### src/rtl/led_share_arbiter.sv
// Round-robin arbiter that hands a shared 2-bit LED to one of four requesters,
// each driving its own pattern (off/solid/blink/alternate) for a minimum hold.

// First set request bit starting at ptr and wrapping upward.
module led_share_rr_pick #(
  parameter int N  = 4,
  parameter int IW = $clog2(N)
) (
  input  logic [N-1:0]  req,
  input  logic [IW-1:0] ptr,
  output logic          vld,
  output logic [IW-1:0] idx
);
  logic [IW-1:0] cand;

  always_comb begin
    vld  = |req;
    idx  = '0;
    cand = '0;
    // Walk from the farthest offset down so the closest hit to ptr wins.
    for (int k = N - 1; k >= 0; k--) begin
      cand = IW'((int'(ptr) + k) % N);
      if (req[cand]) idx = cand;
    end
  end
endmodule

module led_share_arbiter #(
  parameter int TICK_DIV   = 25_000_000,
  parameter int HOLD_TICKS = 8
) (
  input  logic       clk,
  input  logic       rst_n,
  input  logic [3:0] req,
  input  logic [7:0] mode,
  output logic [1:0] led,
  output logic [3:0] grant,
  output logic       busy
);
  localparam int NUM_REQ = 4;
  localparam int PTR_W   = $clog2(NUM_REQ);
  localparam int TICK_W  = $clog2(TICK_DIV);
  localparam int HOLD_W  = $clog2(HOLD_TICKS + 1);

  typedef enum logic {IDLE, SERVE} state_t;

  state_t              state_q, state_d;
  logic [PTR_W-1:0]    ptr_q, ptr_d;
  logic [PTR_W-1:0]    owner_q, owner_d;
  logic [NUM_REQ-1:0]  grant_q, grant_d;
  logic [1:0]          led_q, led_d;
  logic [1:0]          mode_q, mode_d;
  logic [HOLD_W-1:0]   hold_q, hold_d;
  logic [TICK_W-1:0]   tcnt_q;
  logic                tick;
  logic                pick_vld;
  logic [PTR_W-1:0]    pick_idx;

  function automatic logic [1:0] pattern_load(input logic [1:0] m);
    case (m)
      2'b00:   pattern_load = 2'b00;
      2'b01:   pattern_load = 2'b11;
      2'b10:   pattern_load = 2'b11;
      default: pattern_load = 2'b10;
    endcase
  endfunction

  function automatic logic [1:0] pattern_step(input logic [1:0] m, input logic [1:0] l);
    case (m)
      2'b10:   pattern_step = ~l;
      2'b11:   pattern_step = {l[0], l[1]};
      default: pattern_step = l;
    endcase
  endfunction

  // Free-running tick divider, independent of arbitration state.
  assign tick = (tcnt_q == TICK_W'(TICK_DIV - 1));

  always_ff @(posedge clk or negedge rst_n) begin
    if (!rst_n) tcnt_q <= '0;
    else if (tick) tcnt_q <= '0;
    else tcnt_q <= tcnt_q + TICK_W'(1);
  end

  led_share_rr_pick #(.N(NUM_REQ), .IW(PTR_W)) u_pick (
    .req (req),
    .ptr (ptr_q),
    .vld (pick_vld),
    .idx (pick_idx)
  );

  always_comb begin
    state_d = state_q;
    ptr_d   = ptr_q;
    owner_d = owner_q;
    grant_d = grant_q;
    led_d   = led_q;
    mode_d  = mode_q;
    hold_d  = hold_q;
    case (state_q)
      IDLE: begin
        if (pick_vld) begin
          state_d = SERVE;
          owner_d = pick_idx;
          grant_d = NUM_REQ'(1) << pick_idx;
          mode_d  = mode[{pick_idx, 1'b0} +: 2];
          led_d   = pattern_load(mode[{pick_idx, 1'b0} +: 2]);
          hold_d  = '0;
        end
      end
      SERVE: begin
        // Owner dropping its request beats any tick in the same cycle.
        if (!req[owner_q]) begin
          state_d = IDLE;
          grant_d = '0;
          led_d   = 2'b00;
          ptr_d   = owner_q + PTR_W'(1);
        end else if (tick) begin
          led_d = pattern_step(mode_q, led_q);
          if (hold_q == HOLD_W'(HOLD_TICKS - 1)) begin
            if (|(req & ~grant_q)) begin
              state_d = IDLE;
              grant_d = '0;
              led_d   = 2'b00;
              ptr_d   = owner_q + PTR_W'(1);
            end else begin
              hold_d = '0;
            end
          end else begin
            hold_d = hold_q + HOLD_W'(1);
          end
        end
      end
      default: state_d = IDLE;
    endcase
  end

  always_ff @(posedge clk or negedge rst_n) begin
    if (!rst_n) begin
      state_q <= IDLE;
      ptr_q   <= '0;
      owner_q <= '0;
      grant_q <= '0;
      led_q   <= 2'b00;
      mode_q  <= 2'b00;
      hold_q  <= '0;
    end else begin
      state_q <= state_d;
      ptr_q   <= ptr_d;
      owner_q <= owner_d;
      grant_q <= grant_d;
      led_q   <= led_d;
      mode_q  <= mode_d;
      hold_q  <= hold_d;
    end
  end

  assign led   = led_q;
  assign grant = grant_q;
  assign busy  = (state_q == SERVE);
endmodule

### config.mk
export PLATFORM = asap7
export DESIGN_NAME = led_share_arbiter
export DESIGN_NICKNAME = d
export VERILOG_FILES = /design/src/rtl/led_share_arbiter.sv
export SDC_FILE = /design/constraint.sdc
export NUM_CORES = 1
export LEC_CHECK = 0
export BUFFER_PORTS_ARGS = -buffer_cell BUFx4_ASAP7_75t_R
export CAP_MARGIN = 10
export CORE_UTILIZATION = 40
export CORNER = TC
export CTS_CLUSTER_SIZE = 30
export DETAILED_ROUTE_END_ITERATION = 8
export GPL_TIMING_DRIVEN = 1
export PLACE_DENSITY_LB_ADDON = 0.15
export SYNTH_ARGS = -nofsm -noshare
export SYNTH_HDL_FRONTEND = slang
export SYNTH_SLANG_ARGS = --single-unit
export TNS_END_PERCENT = 1
### constraint.sdc
# times in ps, capacitances in fF
create_clock -name clk -period 1102 [get_ports clk]
set_input_delay 220.4 -clock clk [delete_from_list [all_inputs] [get_ports clk]]
set_output_delay 220.4 -clock clk [all_outputs]
set_load 2 [all_outputs]
==> flow_summary.toml, run 1 <==
[route]
drt_first_pass_iters = 3
ant_nets = 0
vias = 2273
wl_m4_um = 35
m3_length_um = 262
drt-total-wl_um = 565
drt-m2-wl_um = 247
detail_route.wl_per_cell_um = 1.57
drc = 0
drtIter0Drc = 54
avgViaCountPerCell = 6.30

[placed_design]
dpl.hpwl_um = 422
dp_cells = 353
pre_cts_ws_ps = 617
finalWeightedCongestion = 0.539
portBuffers = 20

[power_and_ir_drop]
vdd.ir_drop.worst_v = 0.00121
power_leakage_uw = 0.0265
finalPower_uw = 155
power_density_mw_per_mm2 = 3840

[sta]
fin_crit_ps = 500
finalHoldViolations = 0
tns_ps = 0
final_max_slew_viol_count = 0
final.setup.worst_slack_ps = 602
fmax_mhz = 2000
setup_viol = 0
finClkSkew_ps = 5.62
grt_setup_unrepaired = "false"
max_slew.worst_pin.slew_ps = 141
period_share_pct = 45.3
slew_headroom_pct = 56.1

[clocking]
ctsHoldBuffers = 0
cts_buffers = 5
clk_pin_slew_ps = 42
clk_latency_ps = 55
cts_resized = 0
cts_tree = "built"
clock_sinks = 42
cts_root_buf = "BUFx2"
htree_levels = 2
clk_path_buf_depth = 2
post_cts.repair.setup_buffers = 0

[synth]
ys_seq_elements = 42
syn_inst = 232
syn_area_per_cell_um2 = 0.147
yosys_warnings = 1
syn_area_um2 = 34.2
yosysTopAreaCell = "DFFASRHQNx1"
synth_area_leaders = "DFFASRHQNx1, XOR2x2, AO21x1, NAND2x1, OR3x1"
seq_area_frac_synth_pct = 46.6
yosys.area.top_type_share_pct = 46.6
ys_types = 24

[setup_path]
critPathRequiredTime_ps = 882
cp.arrival_ps = 279
endpoint_kind = "output pin"
worst_setup_path_start_kind = "flip-flop"
crit_fanout = 16
crit_type = "reg -> out"

[min_path]
hp-class = "reg -> reg"

[global_route]
grt_pass1_vias = 2137
grt_overflow_total = 0
grt_pass1_wl_um = 963
grt_usage_pct = 5.87
grt_max_degree = 43

[run]
maxCapViolCount = 0

[floorplanning]
initial_utilization_pct = 41.8
die_h_um = 11.2
num_rows = 33
die_width_um = 11.2
core_area_um2 = 81.8
ioPinCount = 21
dieArea_um2 = 126

[layout]
area_delta_synth_final_pct = 17.8
fillers = 427
drive_gt1_share_pct = 27.1
n_antenna_cell = 0
final_util_pct = 49.2
seq_area_um2 = 15.9
multiInputGateArea_um2 = 16.7
final_cells = 361
fin_nets = 308

[outcome]
status = "finished, final reports clean"
## sequential cells by signal (all words and copies together), names as in the netlist
signal   flops
owner_q      2
mode_q       2
led          2
hold_q       4
grant        4
ptr_q        2
busy         1
tcnt_q      25
## cells in the final DEF (no fill, tap or decap)
cell type	Yosys	routed
BUFx4	0	20
AND2x2	13	13
BUFx10	0	1
OR4x1	4	4
AND3x1	11	11
AO22x1	2	2
AOI21x1	6	6
OR3x1	16	16
OR2x2	7	7
NOR2x1	10	10
AO32x1	4	4
XOR2x2	16	16
INVx6	0	1
OA211x2	7	7
XNOR2x2	1	1
AOI221x1	3	3
NAND2x1	17	17
AO21x1	18	18
INVx1	25	25
BUFx2	6	5
TIEHIx1	1	42
NOR3x1	1	1
DFFASRHQNx1	42	42
AO221x1	1	1
OR5x1	6	6
INVx3	0	1
OAI21x1	7	7
OA21x2	8	8
## routing by layer
metal | track usage, % | part of all wire, % | vias up
M7 | 0 | 0 | -
M6 | 0 | 0 | 0
M5 | 1.88 | 3.4 | 0
M4 | 1.55 | 6.2 | 22
M3 | 10.6 | 46 | 90
M2 | 14.9 | 44 | 1281
M1 | - | - | 880
## through the flow
stage	hold slack (ps)	cell area (um2)
finish	59.4	40.3
global route	62.4	40.3
CTS	59.4	40.3
detailed placement	59.5	39.5
global placement	60.0	39.5
floorplan	57.2	36.0
## cell families after synthesis
logic type | count (synthesis) | share of synthesized area [%]
AO/OA/AOI/OAI | 56 | 18.2
XOR/XNOR | 17 | 7.98
buffers and inverters | 31 | 4.48
flip-flops | 42 | 46.6
other | 1 | 0.128
AND/OR/NAND/NOR | 85 | 22.7
## power by group
part           switching, uW  internal [uW]  total [uW]
Combinational           35.4           38.5        73.9
Sequential              12.4           43.1        55.4
Clock                   15.7           9.47        25.2
## cells in the mapped netlist
master,instances
XOR2x2,16
OR3x1,16
OR5x1,6
BUFx2,6
NOR3x1,1
AO22x1,2
OA211x2,7
AND3x1,11
AOI21x1,6
OA21x2,8
OR2x2,7
AO221x1,1
OAI21x1,7
OR4x1,4
NAND2x1,17
DFFASRHQNx1,42
TIEHIx1,1
AOI221x1,3
AO32x1,4
XNOR2x2,1
NOR2x1,10
AO21x1,18
AND2x2,13
INVx1,25
## critical path, cell delays in order, from the launching register on
cell and delay, ps:
DFFASRHQNx1 123, INVx1 52, BUFx4 46
## layout make-up
class	instances	share of cell area (%)
Tap cell	66	4.78
Multi-Input combinational cell	158	41.4
Tie cell	42	4.56
Inverter	25	2.72
Clock inverter	2	0.471
Clock buffer	6	1.41
Sequential cell	42	39.6
Timing Repair Buffer	20	5.07
## path summary, 6_finish.rpt
| path | to | slack, ps | start | cells after the start |
|---|---|---|---|---|
| worst max-delay path | busy | 602 | busy | 2 |
| worst min-delay path | tcnt_q[0] | 59 | tcnt_q[0] | 0 |
| worst max register to register | tcnt_q[24] | 672 | tcnt_q[0] | 7 |
| worst min register to register | tcnt_q[0] | 59 | tcnt_q[0] | 0 |
| max in group asynchronous | tcnt_q[8] | 895 | rst_n | 1 |
| min in group asynchronous | ptr_q[1] | 173 | rst_n | 1 |
No activity file was read; power rests on OpenSTA's default activity.
==> inputs of run 2 (changes only) <==
--- a/config.mk
+++ b/config.mk
@@ -5,6 +5,7 @@
 export SDC_FILE = /design/constraint.sdc
 export NUM_CORES = 1
 export LEC_CHECK = 0
+export ABC_AREA = 1
 export BUFFER_PORTS_ARGS = -buffer_cell BUFx4_ASAP7_75t_R
 export CAP_MARGIN = 10
 export CORE_UTILIZATION = 40
==> constraint.sdc (replaced) <==
# times in ps, capacitances in fF
create_clock -name clk -period 510 [get_ports clk]
set_input_delay 102 -clock clk [delete_from_list [all_inputs] [get_ports clk]]
set_output_delay 102 -clock clk [all_outputs]
set_load 2 [all_outputs]
==> run 2 against run 1 <==
Sequential power grew 120%; global-route usage decreased by 0.090 points; non-clock buffer count did not move; sequential share of layout area is 4.3 points lower; highest routed layer unchanged; setup slack lost 500 ps; critical endpoint is now led[0]; clock skew up 1.8 ps; clock power increased by 85%; largest power group unchanged; synthesized area up 14%; critical path depth up 11; total power rose to 2.9 times the previous value; register-to-register slack lost 570 ps.
==> flow_summary.toml, run 2 <==
[route]
drt_first_pass_iters = 2
ant_nets = 0
avgViaCountPerCell = 6.02
drt-total-wl_um = 631
drt-m2-wl_um = 284
drc = 0
m3_length_um = 302
detail_route.wl_per_cell_um = 1.46
drtIter0Drc = 75
wl_m4_um = 22
vias = 2600

[clocking]
cts_buffers = 5
clk_latency_ps = 57
cts_tree = "built"
cts_resized = 0
htree_levels = 2
clock_sinks = 42
clk_pin_slew_ps = 43
cts_root_buf = "BUFx2"
post_cts.repair.setup_buffers = 0
ctsHoldBuffers = 0
clk_path_buf_depth = 2

[global_route]
grt_pass1_vias = 2433
grt_max_degree = 43
grt_overflow_total = 0
grt_pass1_wl_mm = 1.06
grt_usage_pct = 5.78

[synth]
synth_xor_area_share_pct = 5.38
synth_compound_area_share_pct = 18.8
synthTopCellsByCount = "DFFASRHQNx1, INVx1, NAND2x1"
synth_area_leaders = "DFFASRHQNx1, NAND2x1, NOR2x1, AO21x1, AOI21x1"
syn_inst = 294
synth_comb_area_leader = "simple AND/OR/NAND/NOR gates"
yosys.area.top_type_share_pct = 40.8
synthSimpleGateAreaFrac_pct = 28.4
syn_area_um2 = 39.0
ys_types = 31
synthFlopType = "DFFASRHQNx1"
ys_seq_elements = 42
yosys_warnings = 1
syn_area_per_cell_um2 = 0.133
yosysTopAreaCell = "DFFASRHQNx1"
synth_fa_ha_area_share_pct = 0
seq_area_frac_synth_pct = 40.8
async_flop_share_pct = 100

[min_path]
hp-class = "in -> async"

[layout]
largest_reg_flops = 25
final_cell_mix = "INVx1, DFFASRHQNx1, TIEHIx1, NAND2x1, NOR2x1"
seq_area_um2 = 15.9
top_register = "tcnt_q"
n_antenna_cell = 0
fin_area_um2 = 45.2
fin_nets = 373
drive_gt1_share_pct = 19.7
multiInputGateArea_um2 = 20.5
fillers = 497
area_delta_synth_final_pct = 15.7

[run]
maxCapViolCount = 0

[power_and_ir_drop]
power_leakage_uw = 0.0299
vdd.ir_drop.worst_v = 0.00279
finalPower_uw = 449
power_density_mw_per_mm2 = 9950

[sta]
max_slew.worst_pin.slew_ps = 126
final_max_slew_viol_count = 0
period_share_pct = 79.6
finalHoldViolations = 0
fmax_mhz = 2460
fin_crit_ps = 406
finClkSkew_ps = 7.46
grt_setup_unrepaired = "false"
setup_viol = 0
tns_ps = 0
slew_headroom_pct = 60.6

[setup_path]
worstPathCellList = "XOR2x1 > OAI21x1 > NAND2x2 > OAI21x1 > NAND2x1 > OAI21x1 > NAND2x1 > AOI21x1 > NOR2x2 > INVx2 > NAND2x1 > NAND2x1 > AOI21x1"
slowest_stage = "DFFASRHQNx1"
critPathRequiredTime_ps = 548
rr_endpoint = "led[0]"
worst_setup_path_start_kind = "flip-flop"
crit_fanout = 10
worst-r2r-cell-count = 13
endpoint_kind = "flip-flop"
cp.arrival_ps = 444
reg2reg_setup_slack_ps = 104
worstReg2RegStart = "ptr_q[0]"
path_common_cell = "NAND2x1"
crit_type = "reg -> reg"
cpPeakStageDelay_ps = 116

[placed_design]
portBuffers = 20
dpl.hpwl_um = 487
finalWeightedCongestion = 0.508
placement.cell_area_um2 = 44.6

[floorplanning]
num_rows = 36
core_area_um2 = 95.5
dieArea_um2 = 141
die_h_um = 11.9
ioPinCount = 21
initial_utilization_pct = 40.9
die_width_um = 11.9

[outcome]
status = "finished, final reports clean"
run 2: cell types whose count changed after synthesis, moves of 7 or more:
cell,change
AOI21x1,+12
NAND2x1,+22
OR2x2,-7
OAI21x1,+9
INVx1,+17
AND3x1,+7
NOR2x1,+15
run 2: worst max-delay path, delay by kind of cell, from the launching register on:
family | cells | cell delay (ps)
buf+inv | 1 | 10
flops | 1 | 116
compound gates | 5 | 105
simple gates | 6 | 103
xor+xnor | 1 | 50
run 2: worst max-delay path by stage:
stage | endpoint | depth (start not counted) | slack [ps] | startpoint
2_1_floorplan | led[0] | 12 | 167 | req[1]
3_3_place_gp | led[0] | 13 | 116 | ptr_q[0]
3_5_place_dp | led[0] | 13 | 109 | ptr_q[0]
4_1_cts | led[0] | 13 | 106 | ptr_q[0]
5_1_grt | led[0] | 13 | 85 | ptr_q[0]
6_report | led[0] | 13 | 104 | ptr_q[0]
run 2: stage by stage:
step                      setup WS [ps]  instances  hold WS (ps)  utilization [%]
after floorplan                     167        335          51.0                -
after global placement              116        424          53.0             46.6
after detailed placement            109        424          53.2             46.6
after CTS                           106        432          52.8             47.3
after global routing               85.1        432          53.0             47.3
final                               104        432          51.3             47.3
run 2: cells by family after synthesis:
logic type             Yosys count
AND/OR/NAND/NOR                120
buffers and inverters           49
other                            1
XOR/XNOR                        13
AO/OA/AOI/OAI                   69
flip-flops                      42
run 2: report_power, final:
part / internal [uW] / switching, uW
registers: 94.7 / 24.8
clock network: 13.7 / 32.9
logic: 115 / 168
total: 224 / 225
run 2: area by class of cell:
type	count	area share, %
Clock buffer	6	0.969
Tap cell	72	4.65
Inverter	46	4.71
Timing Repair Buffer	20	4.52
Clock inverter	2	0.355
Multi-Input combinational cell	202	45.5
Sequential cell	42	35.3
Tie cell	42	4.07
run 2: routing by layer:
layer | vias to the layer above | share of wire, % | track usage (%)
M5 | 0 | 3.3 | 1.93
M2 | 1457 | 45 | 13.9
M4 | 25 | 3.5 | 1.37
M1 | 1040 | - | -
M6 | 0 | 0 | 0
M3 | 78 | 48 | 11.2
M7 | - | 0 | 0
